===== src/rtl/serial_pad_pkg.sv =====
// Shared types and constants for the serial gamepad poller.
// Optional feature macro used by the top: PAD_PRESS_EDGE_EN (press-edge output).
package serial_pad_pkg;

  // Poll sequencer states
  typedef enum logic [2:0] {
    ST_IDLE  = 3'd0,
    ST_LATCH = 3'd1,
    ST_LOW   = 3'd2,
    ST_HIGH  = 3'd3,
    ST_DONE  = 3'd4
  } state_e;

  // NES controller bit positions, in shift-out order
  localparam int NES_A      = 0;
  localparam int NES_B      = 1;
  localparam int NES_SELECT = 2;
  localparam int NES_START  = 3;
  localparam int NES_UP     = 4;
  localparam int NES_DOWN   = 5;
  localparam int NES_LEFT   = 6;
  localparam int NES_RIGHT  = 7;

  // Default timing for a 40 MHz system clock
  localparam int DEF_POLL_DIV  = 666667;  // 60 Hz poll rate
  localparam int DEF_LATCH_CYC = 480;     // 12 us latch
  localparam int DEF_HALF_CYC  = 240;     // 6 us per pulse half-period
  localparam int DEF_NUM_BITS  = 8;
  localparam int DEF_NUM_PADS  = 1;

  // Width needed to hold values 0..n-1, never below one bit
  function automatic int clog2_min1(input int n);
    int w;
    w = $clog2(n);
    if (w < 1) begin
      w = 1;
    end else begin
      w = w;
    end
    return w;
  endfunction

  // Larger of two integers
  function automatic int max_int(input int a, input int b);
    int m;
    if (a > b) begin
      m = a;
    end else begin
      m = b;
    end
    return m;
  endfunction

endpackage


===== src/rtl/pad_tick_divider.sv =====
// Poll period counter: counts 0..POLL_DIV-1 continuously and flags the
// cycle in which the counter is zero. Also exposes a one-cycle lookahead
// so the sequencer can enter its latch phase in step with poll_tick.
module pad_tick_divider
  import serial_pad_pkg::*;
#(
  parameter int POLL_DIV = DEF_POLL_DIV
) (
  input  logic i_clk,
  input  logic i_rst_n,
  output logic o_poll_tick,
  output logic o_tick_next
);

  localparam int CW = clog2_min1(POLL_DIV);
  localparam logic [CW-1:0] CNT_LAST = CW'(POLL_DIV - 1);

  logic [CW-1:0] r_cnt;
  logic          r_tick;
  logic [CW-1:0] w_cnt_next;
  logic          w_wrap;

  // Next counter value with wrap at the end of the period
  always_comb begin
    w_wrap     = 1'b0;
    w_cnt_next = r_cnt;
    if (r_cnt == CNT_LAST) begin
      w_wrap     = 1'b1;
      w_cnt_next = '0;
    end else begin
      w_wrap     = 1'b0;
      w_cnt_next = r_cnt + CW'(1);
    end
  end

  // Counter and registered tick (high while the counter reads zero)
  always_ff @(posedge i_clk or negedge i_rst_n) begin
    if (!i_rst_n) begin
      r_cnt  <= '0;
      r_tick <= 1'b0;
    end else begin
      r_cnt  <= w_cnt_next;
      r_tick <= w_wrap;
    end
  end

  assign o_poll_tick = r_tick;
  assign o_tick_next = w_wrap;

endmodule


===== src/rtl/serial_pad_poller.sv =====
// Multi-pad NES/SNES serial gamepad poller. Generates shared latch/pulse
// waveforms, shifts each pad's active-low data line into a per-pad register
// and publishes an active-high snapshot with a one-cycle valid strobe.
// Optional: define PAD_PRESS_EDGE_EN to add the buttons_pressed output.
module serial_pad_poller
  import serial_pad_pkg::*;
#(
  parameter int POLL_DIV  = DEF_POLL_DIV,
  parameter int LATCH_CYC = DEF_LATCH_CYC,
  parameter int HALF_CYC  = DEF_HALF_CYC,
  parameter int NUM_BITS  = DEF_NUM_BITS,
  parameter int NUM_PADS  = DEF_NUM_PADS
) (
  input  logic                         clk,
  input  logic                         reset,
  input  logic                         enable,
  input  logic [NUM_PADS-1:0]          pad_data,
  output logic                         latch,
  output logic                         pulse,
  output logic                         poll_tick,
  output logic [NUM_PADS*NUM_BITS-1:0] buttons,
  output logic                         buttons_valid,
  output logic                         busy
`ifdef PAD_PRESS_EDGE_EN
  ,
  output logic [NUM_PADS*NUM_BITS-1:0] buttons_pressed
`endif
);

  localparam int TOTAL  = NUM_PADS * NUM_BITS;
  localparam int IDX_W  = clog2_min1(NUM_BITS);
  localparam int PH_W   = clog2_min1(max_int(LATCH_CYC, HALF_CYC));
  localparam logic [PH_W-1:0]  LATCH_LAST = PH_W'(LATCH_CYC - 1);
  localparam logic [PH_W-1:0]  HALF_LAST  = PH_W'(HALF_CYC - 1);
  localparam logic [IDX_W-1:0] IDX_LAST   = IDX_W'(NUM_BITS - 1);

  // Parameter sanity: these guarantee one poll ends before the next tick.
  if (POLL_DIV <= LATCH_CYC + 2 * HALF_CYC * NUM_BITS + 2) begin : g_bad_div
    $error("serial_pad_poller: POLL_DIV too small for one complete poll");
  end
  if (LATCH_CYC < 1 || HALF_CYC < 1) begin : g_bad_timing
    $error("serial_pad_poller: LATCH_CYC and HALF_CYC must be at least 1");
  end
  if (NUM_BITS < 1 || NUM_PADS < 1) begin : g_bad_size
    $error("serial_pad_poller: NUM_BITS and NUM_PADS must be at least 1");
  end

  state_e           r_state;
  state_e           w_state_next;
  logic [PH_W-1:0]  r_ph;
  logic [PH_W-1:0]  w_ph_next;
  logic [IDX_W-1:0] r_idx;
  logic [IDX_W-1:0] w_idx_next;
  logic             w_sample;
  logic [TOTAL-1:0] r_shift;
  logic [TOTAL-1:0] w_shift_next;
  logic [TOTAL-1:0] r_buttons;
  logic             r_latch;
  logic             r_pulse;
  logic             r_valid;
  logic             r_busy;
  logic             w_tick_next;

  pad_tick_divider #(
    .POLL_DIV (POLL_DIV)
  ) u_div (
    .i_clk       (clk),
    .i_rst_n     (reset),
    .o_poll_tick (poll_tick),
    .o_tick_next (w_tick_next)
  );

  // Sequencer next-state logic. The IDLE->LATCH move uses the divider's
  // lookahead so the latch phase starts in the same cycle poll_tick is high.
  always_comb begin
    w_state_next = r_state;
    w_ph_next    = r_ph;
    w_idx_next   = r_idx;
    w_sample     = 1'b0;
    case (r_state)
      ST_IDLE: begin
        if (w_tick_next && enable) begin
          w_state_next = ST_LATCH;
          w_ph_next    = '0;
        end else begin
          w_state_next = ST_IDLE;
          w_ph_next    = '0;
        end
      end
      ST_LATCH: begin
        if (r_ph == LATCH_LAST) begin
          w_state_next = ST_LOW;
          w_ph_next    = '0;
          w_idx_next   = '0;
        end else begin
          w_ph_next = r_ph + PH_W'(1);
        end
      end
      ST_LOW: begin
        if (r_ph == HALF_LAST) begin
          w_state_next = ST_HIGH;
          w_ph_next    = '0;
          w_sample     = 1'b1;
        end else begin
          w_ph_next = r_ph + PH_W'(1);
        end
      end
      ST_HIGH: begin
        if (r_ph == HALF_LAST) begin
          w_ph_next = '0;
          if (r_idx == IDX_LAST) begin
            w_state_next = ST_DONE;
          end else begin
            w_state_next = ST_LOW;
            w_idx_next   = r_idx + IDX_W'(1);
          end
        end else begin
          w_ph_next = r_ph + PH_W'(1);
        end
      end
      ST_DONE: begin
        w_state_next = ST_IDLE;
        w_ph_next    = '0;
      end
      default: begin
        w_state_next = ST_IDLE;
        w_ph_next    = '0;
        w_idx_next   = '0;
      end
    endcase
  end

  // Per-bit capture: on the last LOW cycle, bit r_idx of every pad is loaded
  for (genvar p = 0; p < NUM_PADS; p++) begin : g_pad
    for (genvar i = 0; i < NUM_BITS; i++) begin : g_bit
      assign w_shift_next[p*NUM_BITS + i] =
        (w_sample && (r_idx == IDX_W'(i))) ? pad_data[p] : r_shift[p*NUM_BITS + i];
    end
  end

  // State, counters, capture register and registered waveform outputs
  always_ff @(posedge clk or negedge reset) begin
    if (!reset) begin
      r_state   <= ST_IDLE;
      r_ph      <= '0;
      r_idx     <= '0;
      r_shift   <= '0;
      r_latch   <= 1'b0;
      r_pulse   <= 1'b0;
      r_valid   <= 1'b0;
      r_busy    <= 1'b0;
      r_buttons <= '0;
    end else begin
      r_state <= w_state_next;
      r_ph    <= w_ph_next;
      r_idx   <= w_idx_next;
      r_shift <= w_shift_next;
      r_latch <= (w_state_next == ST_LATCH);
      r_pulse <= (w_state_next == ST_HIGH);
      r_valid <= (w_state_next == ST_DONE);
      r_busy  <= (w_state_next != ST_IDLE);
      if (w_state_next == ST_DONE) begin
        r_buttons <= ~r_shift;
      end else begin
        r_buttons <= r_buttons;
      end
    end
  end

`ifdef PAD_PRESS_EDGE_EN
  logic [TOTAL-1:0] r_pressed;

  // Newly pressed buttons, shown only in the publish cycle
  always_ff @(posedge clk or negedge reset) begin
    if (!reset) begin
      r_pressed <= '0;
    end else if (w_state_next == ST_DONE) begin
      r_pressed <= ~r_shift & ~r_buttons;
    end else begin
      r_pressed <= '0;
    end
  end

  assign buttons_pressed = r_pressed;
`endif

  assign latch         = r_latch;
  assign pulse         = r_pulse;
  assign buttons       = r_buttons;
  assign buttons_valid = r_valid;
  assign busy          = r_busy;

endmodule

===== config.mk =====
export PLATFORM = ihp-sg13g2
export DESIGN_NAME = serial_pad_poller
export DESIGN_NICKNAME = d
export VERILOG_FILES = /design/src/rtl/serial_pad_pkg.sv /design/src/rtl/pad_tick_divider.sv /design/src/rtl/serial_pad_poller.sv
export SDC_FILE = /design/constraint.sdc
export NUM_CORES = 1
export LEC_CHECK = 0
export BUFFER_PORTS_ARGS = -buffer_cell sg13g2_buf_2
export CAP_MARGIN = 10
export CORE_MARGIN = 20
export CORE_UTILIZATION = 50
export DETAILED_ROUTE_END_ITERATION = 16
export PLACE_DENSITY_LB_ADDON = 0.15
export SLEW_MARGIN = 40
export SYNTH_ARGS = -nofsm -noshare
export SYNTH_HDL_FRONTEND = slang
export SYNTH_SLANG_ARGS = --single-unit

===== constraint.sdc =====
create_clock -name clk -period 1.9 [get_ports clk]
set_clock_uncertainty 0.05 [all_clocks]
set_input_delay 0.19 -clock clk [delete_from_list [all_inputs] [get_ports clk]]
set_output_delay 0.19 -clock clk [all_outputs]
set_load 0.005 [all_outputs]

==> results_dict.tcl, run 1 <==
set metrics [dict create \
    grt-ovfl-total 0 \
    irDropWorstVdd_v 0.00464 \
    worstReg2RegStart "r_ph[0]$_DFF_PN0_" \
    cp_data_arrival_time_ns 1.59 \
    metal2_length_um 3060 \
    type_of_element_capturing_the_critical_path "flop" \
    ctsResizeCount 0 \
    fillers 464 \
    chain_of_cells_forming_the_critical_path "and4_1, and4_1, nand4_1, nor3_1, mux2_1" \
    synth_seq_cells 55 \
    post-route-worst-setup-slack_ns 0.375 \
    timing.hold.worst.class "in -> reg" \
    drtAntennaViolNets 0 \
    reg2reg_setup_slack_ns 0.37 \
    max_freq_mhz 656 \
    cts.repair_timing.setup_buffer_count 0 \
    worst_slew_pin_slew_ns 0.288 \
    power_density_of_the_placed_cells_mw_per_mm2 401 \
    drt_iter0_drc 41 \
    fp-row-count 24 \
    design.final.nets 284 \
    synthFlopType "sg13g2_dfrbpq_1" \
    postSynthAreaPerCell_um2 18.8 \
    static-leakage-power_nw 256 \
    maxSlewHeadroom_pct 88.5 \
    synth.yosys.seq_area_share_pct 58.8 \
    firstDrtPassIters 4 \
    grt_pass1_wl_um 10200 \
    post-synth-top-area-cell "sg13g2_dfrbpq_1" \
    reg2reg_depth 5 \
    initial_utilization_pct 52.9 \
    crit_required_ns 1.97 \
    synth_area_leaders "sg13g2_dfrbpq_1 (59%), sg13g2_xnor2_1 (6.0%), sg13g2_nand2_1 (4.1%)" \
    ctsRootBufferMaster "sg13g2_buf_4" \
    run_status "complete, no violations" \
    tritoncts_clock_tree "built" \
    htree_levels 3 \
    max_fanout_violation_count 0 \
    maximum_number_of_pins_on_one_net_before_global_route_repair 9 \
    drcViolationCount 0 \
    yosys_warnings 1 \
    critPathSlowestCell "sg13g2_and4_1" \
    floorplan.die_area_mm2 0.0184 \
    yosysMostFrequentCell "sg13g2_dfrbpq_1" \
    tapCellCount 0 \
    routed-wl-metal3_um 2930 \
    mappedNetlistNets 248 \
    min_period_over_period_pct 80.3 \
    multi_input_area_mm2 0.00176 \
    report.final.hold_viol_count 0 \
    cp_common_cell "sg13g2_and4_1" \
    detail_route.wl_per_cell_um 22.1 \
    reg2reg_to "r_shift[6]$_DFFE_PN0P_" \
    setup.worst_path.end "r_shift[6]$_DFFE_PN0P_" \
    place_worst_setup_slack_ns 0.391 \
    setup.worst_path.start_class "flop" \
    worst-setup-path-type "reg -> reg" \
    clkSinkCount 55 \
    worstSkewPairLatency_ns 0.23 \
    gp_congestion 0.464 \
    synth.cells.most_frequent "sg13g2_dfrbpq_1 (55), sg13g2_nand2_1 (26), sg13g2_nor2_1 (26)" \
    report.final.slew_viol_count 0 \
    synthesis.instances 244 \
    antenna_found_initial 0 \
    sequential_cell_area_mm2 0.00269 \
    globalRouteTotalUtil_pct 5.05 \
    design.portCount 17 \
    critical_path.startpoint "r_ph[0]$_DFF_PN0_" \
    areaGrowthSynthToFinish_pct 7.00 \
    die_height_um 136 \
    detailed_place_hpwl_um 4720 \
    grt_setup_unrepaired "false" \
    numCtsBuffers 9 \
    timing.final.crit_period_ns 1.53 \
    metal4RoutedLength_um 160 \
    timing.setup.tns_ns 0 \
    clk_pin_slew_ns 0.05 \
    antenna_cells 0 \
    cp_max_fo 7 \
    finalSetupViolCount 0 \
    quantity_of_hold_fixing_buffers_added_after_cts 0 \
    cp_slowest_stage_delay_ns 0.28 \
    core_area_mm2 0.00867 \
    first_global_vias 1830 \
    drive_above_1_share_pct 10.0 \
    port-buffer-count 16 \
    drt_wl_total_um 6160 \
    synth.top_cell.area_share_pct 58.8 \
    timing.max_cap.violations 0 \
    avgViaCountPerCell 6.16 \
    post_synth_num_cell_types 29 \
    synthesis.area_mm2 0.00458 \
    via_count 1718 \
    die_x_um 136 \
    clockBufferDepth 2 \
]
metrics by stage:
stage | hold WS, ns | utilization [%] | std cells | area (µm²) | power [mW]
6_report | 0.112 | 56.6 | 279 | 4910 | 1.97
5_1_grt | 0.103 | 56.6 | 279 | 4910 | 2.02
4_1_cts | 0.107 | 56.6 | 279 | 4910 | 1.99
3_5_place_dp | 0.221 | 55.0 | 269 | 4770 | 1.58
3_3_place_gp | 0.221 | 55.0 | 269 | 4770 | 1.58
2_1_floorplan | 0.207 | - | 244 | 4580 | 1.56
worst max-delay path, delay by kind of cell (launching register included):
| family | cells | cell delay (ns) |
|---|---|---|
| DFF | 1 | 0.25 |
| and+or+nand+nor | 4 | 0.93 |
| muxes | 1 | 0.19 |
power by group:
group          internal, mW  switching [mW]
Sequential             1.53         0.00142
Clock                 0.176           0.231
Combinational       0.00680          0.0170
routing by layer:
| layer | GRT usage [%] | vias to the layer above | share of wire (%) |
|---|---|---|---|
| Metal5 | 0 | - | 0 |
| Metal4 | 0 | 0 | 2.6 |
| Metal3 | 8.68 | 21 | 48 |
| Metal2 | 11.9 | 748 | 50 |
| Metal1 | - | 949 | - |
placed cells by master, fill, tap and decap left out, drive strengths merged:
cell / netlist / layout
nand3: 9 / 9
nor4: 6 / 6
nor3: 10 / 10
and4: 4 / 4
dfrbpq: 55 / 55
xor2: 7 / 7
o21ai: 14 / 14
a221oi: 1 / 1
nand2: 26 / 26
a22oi: 2 / 2
nor2b: 4 / 4
and2: 8 / 8
a21oi: 6 / 6
or2: 2 / 2
inv: 12 / 13
nand2b: 4 / 4
xnor2: 19 / 19
or3: 1 / 1
buf: 6 / 40
nor2: 26 / 26
mux2: 8 / 8
nand3b: 1 / 1
nand4: 13 / 13
area by class of cell:
cell class	instances	area share, %
inverter	12	1.33
timing repair buffer	31	5.18
clock inverter	1	0.111
multi-input combinational	171	35.8
sequential	55	54.9
clock buffer	9	2.66
how the worst min path moves through the flow:
stage	end	start	cells past startpoint	slack (ns)
global route	busy$_DFF_PN0_	enable	3	0.10
CTS	busy$_DFF_PN0_	enable	3	0.11
floorplan	buttons[4]$_DFFE_PN0P_	r_shift[4]$_DFFE_PN0P_	1	0.21
global placement	buttons[0]$_DFFE_PN0P_	r_shift[0]$_DFFE_PN0P_	1	0.22
finish	busy$_DFF_PN0_	enable	3	0.11
detailed placement	buttons[0]$_DFFE_PN0P_	r_shift[0]$_DFFE_PN0P_	1	0.22
sequential cells by signal (all words and copies together), names as in the netlist:
name and count:
u_div.r_cnt 20, r_ph 9, buttons 8, r_shift 8, r_idx 3, r_state 3
busy 1, latch 1, pulse 1, u_div.o_poll_tick 1
cell families after synthesis:
group	count (synthesis)	share of synthesized area (%)
AOI/OAI and AO/OA	23	4.75
DFF	55	58.8
buffers and inverters	18	2.93
and+or+nand+nor	114	22.2
muxes	8	3.17
xor gates and xnor gates	26	8.23
Note: power is estimated with default switching activity, not from simulation.
==> inputs of run 2 (changes only) <==
==> constraint.sdc (replaced) <==
create_clock -name clk -period 1.5 [get_ports clk]
set_clock_uncertainty 0.05 [all_clocks]
set_input_delay 0.15 -clock clk [delete_from_list [all_inputs] [get_ports clk]]
set_output_delay 0.15 -clock clk [all_outputs]
set_load 0.005 [all_outputs]
==> run 2 against run 1 <==
Core utilization up 0.31 points; fmax rose by 12%; via count decreased by 0.47%; flip-flop and latch count did not move; first-iteration DRC count increased by 88%; critical path type unchanged; largest cell class unchanged; largest power group unchanged.
==> results_dict.tcl, run 2 (same netlist as run 1, synthesis figures left out) <==
set metrics [dict create \
    run_status "complete, no violations" \
    core_area_mm2 0.00867 \
    cp_data_arrival_time_ns 1.43 \
    worst_slew_pin_slew_ns 0.286 \
    timing.max_cap.violations 0 \
    worstHoldStart "enable" \
    detail_route.wl_per_cell_um 22.3 \
    tapCellCount 0 \
    leading_cell_types_in_the_layout_fill_and_taps_excluded "sg13g2_dfrbpq_1 (55), sg13g2_nand2_1 (26), sg13g2_nor2_1 (26)" \
    htree_levels 3 \
    globalRouteTotalUtil_pct 5.10 \
    worstSkewPairLatency_ns 0.24 \
    cp_max_fo 6 \
    metal4RoutedLength_um 61 \
    drive_above_1_share_pct 11.0 \
    ctsRootBufferMaster "sg13g2_buf_4" \
    gp_congestion 0.463 \
    drcViolationCount 0 \
    timing.hold.worst.class "in -> reg" \
    max_freq_mhz 737 \
    areaGrowthSynthToFinish_pct 7.60 \
    report.final.slew_viol_count 0 \
    worst-setup-path-type "reg -> reg" \
    drt_iter0_drc 77 \
    post-route-worst-setup-slack_ns 0.143 \
    finalSetupViolCount 0 \
    crit_required_ns 1.57 \
    worstReg2RegStart "r_ph[0]$_DFF_PN0_" \
    biggest_register "u_div.r_cnt" \
    static-leakage-power_nw 255 \
    critical_path.startpoint "r_ph[0]$_DFF_PN0_" \
    firstDrtPassIters 4 \
    clk_pin_slew_ns 0.06 \
    maximum_number_of_pins_on_one_net_before_global_route_repair 9 \
    drtAntennaViolNets 0 \
    detailed_place_hpwl_um 4650 \
    floorplan.die_area_mm2 0.0184 \
    die_x_um 136 \
    avgViaCountPerCell 6.06 \
    first_global_vias 1833 \
    grt-ovfl-total 0 \
    die_height_um 136 \
    antenna_cells 0 \
    timing.setup.tns_ns 0 \
    cts.repair_timing.setup_buffer_count 0 \
    cp_slowest_stage_delay_ns 0.25 \
    quantity_of_hold_fixing_buffers_added_after_cts 0 \
    numCtsBuffers 9 \
    timing.final.crit_period_ns 1.36 \
    type_of_element_capturing_the_critical_path "flop" \
    fp-row-count 24 \
    setup.worst_path.start_class "flop" \
    place_worst_setup_slack_ns 0.162 \
    reg_top3 "u_div.r_cnt: 20 flops, r_ph: 9 flops" \
    path_delay_family "simple AND/OR/NAND/NOR gates" \
    clockBufferDepth 2 \
    design.portCount 17 \
    power_density_of_the_placed_cells_mw_per_mm2 507 \
    tritoncts_clock_tree "built" \
    irDropWorstVdd_v 0.00515 \
    max_fanout_violation_count 0 \
    chain_of_cells_forming_the_critical_path "and4_1, and4_1, nand4_1, nor3_1, mux2_1" \
    via_count 1710 \
    grt_pass1_wl_um 10300 \
    number_of_flip_flops_under_the_largest_register_name 20 \
    antenna_found_initial 0 \
    initial_utilization_pct 52.9 \
    cp_common_cell "sg13g2_and4_1" \
    clkSinkCount 55 \
    report.final.hold_viol_count 0 \
    grt_setup_unrepaired "false" \
    maxSlewHeadroom_pct 88.6 \
    leading_cell_type_in_the_layout_fill_and_taps_excluded "sg13g2_dfrbpq_1" \
    critPathSlowestCell "sg13g2_dfrbpq_1" \
    critical_path_buf_inv_count 0 \
    port-buffer-count 16 \
    min_period_over_period_pct 90.5 \
    drt_wl_total_um 6290 \
    routed-wl-metal3_um 3010 \
    design.final.nets 287 \
    metal2_length_um 3220 \
]
[run 2: metal layers]
metal	GRT usage, %	vias up	part of all wire, %
Metal5	0	-	0
Metal4	0	0	0.97
Metal3	8.54	16	48
Metal2	12.3	741	51
Metal1	-	953	-
[run 2: path summary, 6_finish.rpt]
path,end,slack [ns],depth (start not counted)
min,busy$_DFF_PN0_,0.05,3
max in group asynchronous,u_div.o_poll_tick$_DFF_PN0_,0.96,3
min in group asynchronous,r_idx[1]$_DFFE_PN0P_,0.09,1
max,r_shift[5]$_DFFE_PN0P_,0.14,5
min reg2reg,buttons[5]$_DFFE_PN0P_,0.23,1
max reg2reg,r_shift[5]$_DFFE_PN0P_,0.14,5
[run 2: final cells by class]
| cell class | instances | area [µm²] |
|---|---|---|
| clock inverters | 1 | 5.44 |
| flip-flops and latches | 55 | 2690 |
| multi-input cells | 171 | 1760 |
| inverters | 12 | 65.3 |
| clock buffers | 9 | 131 |
| repair buffers | 34 | 281 |
| fillers | 467 | 3730 |
[run 2: power by group]
group	switching, mW	internal (mW)	total (mW)
clock	0.300	0.223	0.523
sequential	0.00175	1.94	1.95
combinational	0.0214	0.00875	0.0302
total	0.323	2.18	2.50
[run 2: per-stage QoR]
stage	util, %	instance area (µm²)	hold WS (ns)	cells	power [mW]
2_1_floorplan	-	4580	0.197	244	1.98
3_3_place_gp	55.4	4800	0.221	272	2.00
3_5_place_dp	55.4	4800	0.221	272	2.00
4_1_cts	56.9	4930	0.0405	282	2.52
5_1_grt	56.9	4930	0.0307	282	2.58
6_report	56.9	4930	0.0462	282	2.50
[run 2: what timing repair did]
item | CTS | global route
endpoints found under the hold margin | 0 | 0
setup endpoints to repair | 0 | 1
resized for setup | 0 | 0
[run 2: worst min-delay path: stages]
cell and delay (ns):
sg13g2_buf_2 0.06, sg13g2_nand2_1 0.03, sg13g2_a21oi_1 0.05
==> inputs of run 3 (changes only) <==
--- a/config.mk
+++ b/config.mk
@@ -8,9 +8,11 @@
 export BUFFER_PORTS_ARGS = -buffer_cell sg13g2_buf_2
 export CAP_MARGIN = 10
 export CORE_MARGIN = 20
-export CORE_UTILIZATION = 50
+export CORE_UTILIZATION = 51
 export DETAILED_ROUTE_END_ITERATION = 16
 export PLACE_DENSITY_LB_ADDON = 0.15
+export REMOVE_ABC_BUFFERS = 1
+export SKIP_LAST_GASP = 1
 export SLEW_MARGIN = 40
 export SYNTH_ARGS = -nofsm -noshare
 export SYNTH_HDL_FRONTEND = slang
==> run 3 against run 2 <==
Clock-buffer cell count stayed put; via count rose by 1.3%; die area fell by 1.4%; sequential share of layout area rose by 0.16 points; sequential power is essentially flat; global-route usage is 0.090 points lower; non-clock buffer count shrank 2; flip-flop and latch count did not move; setup slack got worse by 0.014 ns; critical endpoint is now r_shift[4]$_DFFE_PN0P_; largest cell class unchanged.
==> results_dict.tcl, run 3 (same netlist as run 1, synthesis figures left out) <==
set metrics [dict create \
    run_status "complete, no violations" \
    power_density_of_the_placed_cells_mw_per_mm2 504 \
    cts.repair_timing.setup_buffer_count 0 \
    port-buffer-count 16 \
    max_fanout_violation_count 0 \
    detail_route.wl_per_cell_um 22.0 \
    reg_top3 "u_div.r_cnt: 20 flops, r_ph: 9 flops" \
    hold-path-cell-count 3 \
    reg2reg_setup_slack_ns 0.13 \
    maxSlewHeadroom_pct 88.9 \
    maximum_number_of_pins_on_one_net_before_global_route_repair 9 \
    worstSkewPairLatency_ns 0.23 \
    critical_path.startpoint "r_ph[0]$_DFF_PN0_" \
    worst_slew_pin_slew_ns 0.278 \
    clk_pin_slew_ns 0.05 \
    worstReg2RegStart "r_ph[0]$_DFF_PN0_" \
    leading_cell_type_in_the_layout_fill_and_taps_excluded "sg13g2_dfrbpq_1" \
    drive_above_1_share_pct 11.1 \
    grt_setup_unrepaired "false" \
    die_height_um 135 \
    timing.hold.worst.class "in -> reg" \
    clkSinkCount 55 \
    numCtsBuffers 9 \
    drcViolationCount 0 \
    via_count 1733 \
    globalRouteTotalUtil_pct 5.01 \
    timing.setup.tns_ns 0 \
    biggest_register "u_div.r_cnt" \
    core_area_mm2 0.00858 \
    drtAntennaViolNets 0 \
    min_period_over_period_pct 91.4 \
    design.final.nets 285 \
    report.final.hold_viol_count 0 \
    setup.worst_path.start_class "flop" \
    timing.final.crit_period_ns 1.37 \
    htree_levels 3 \
    fillers 446 \
    detailed_place_hpwl_um 4710 \
    place_worst_setup_slack_ns 0.163 \
    floorplan.die_area_mm2 0.0182 \
    cp_max_fo 6 \
    postLayoutCoreUtil_pct 57.3 \
    ctsResizeCount 0 \
    max_freq_mhz 729 \
    grt_pass1_wl_um 9990 \
    irDropWorstVdd_v 0.00424 \
    clockBufferDepth 2 \
    reg2reg_to "r_shift[4]$_DFFE_PN0P_" \
    gp_congestion 0.473 \
    worst-setup-path-type "reg -> reg" \
    finalSetupViolCount 0 \
    worst_hold_path.endpoint "busy$_DFF_PN0_" \
    leading_cell_types_in_the_layout_fill_and_taps_excluded "sg13g2_dfrbpq_1 (55), sg13g2_nand2_1 (26), sg13g2_nor2_1 (26)" \
    cp_data_arrival_time_ns 1.44 \
    fp-row-count 24 \
    antenna_cells 0 \
    report.final.slew_viol_count 0 \
    static-leakage-power_nw 253 \
    post-route-worst-setup-slack_ns 0.129 \
    firstDrtPassIters 4 \
    timing.max_cap.violations 0 \
    drt_iter0_drc 59 \
    ctsRootBufferMaster "sg13g2_buf_4" \
    initial_utilization_pct 53.4 \
    areaGrowthSynthToFinish_pct 7.28 \
    number_of_flip_flops_under_the_largest_register_name 20 \
    type_of_element_capturing_the_critical_path "flop" \
    first_global_vias 1766 \
    grt-ovfl-total 0 \
    design.portCount 17 \
    tritoncts_clock_tree "built" \
    drt_wl_total_um 6170 \
    worstHoldStart "enable" \
    die_x_um 135 \
    crit_required_ns 1.57 \
    reg2reg_depth 5 \
    quantity_of_hold_fixing_buffers_added_after_cts 0 \
    avgViaCountPerCell 6.19 \
    tapCellCount 0 \
    antenna_found_initial 0 \
]
[run 3: final cells by class]
| class | count | area [µm²] | share of cell area, % |
|---|---|---|---|
| clock buffers | 9 | 131 | 2.66 |
| inverters | 12 | 65.3 | 1.33 |
| multi-input cells | 171 | 1760 | 35.7 |
| clock inverters | 1 | 5.44 | 0.111 |
| flip-flops and latches | 55 | 2690 | 54.8 |
| repair buffers | 32 | 267 | 5.42 |
[run 3: how the worst max path moves through the flow]
stage                     slack, ns                endpoint  cells past startpoint
after global routing           0.05  buttons[4]$_DFFE_PN0P_                      6
final                          0.13  r_shift[4]$_DFFE_PN0P_                      5
after floorplan                0.15  r_shift[4]$_DFFE_PN0P_                      5
after CTS                      0.15  buttons[1]$_DFFE_PN0P_                      6
after detailed placement       0.16  r_shift[4]$_DFFE_PN0P_                      5
after global placement         0.21  r_shift[6]$_DFFE_PN0P_                      5
[run 3: layer usage]
layer	GRT usage, %	routed length [µm]
Metal3	8.25	2930
Metal2	12.2	3120
Metal4	0.105	114
Metal5	0	0
[run 3: power breakdown]
group          total, mW  switching (mW)  internal [mW]
registers           1.95         0.00182           1.94
logic             0.0296          0.0215        0.00806
clock network      0.505           0.282          0.223
total               2.48           0.305           2.18
[run 3: critical path, cell delays in order, from the launching register on]
cell and delay (ns):
sg13g2_dfrbpq_1 0.25, sg13g2_and4_1 0.18, sg13g2_and4_1 0.21, sg13g2_nand4_1 0.23
sg13g2_nor3_1 0.16, sg13g2_mux2_1 0.19
[run 3: stage by stage]
step           cells  power [mW]  instance area [µm²]  hold slack (ns)
4_1_cts          280        2.50                 4920           0.0387
3_5_place_dp     270        2.00                 4780            0.223
6_report         280        2.48                 4920           0.0503
2_1_floorplan    238        1.98                 4520            0.197
3_3_place_gp     270        2.00                 4780            0.218
5_1_grt          280        2.55                 4920           0.0437
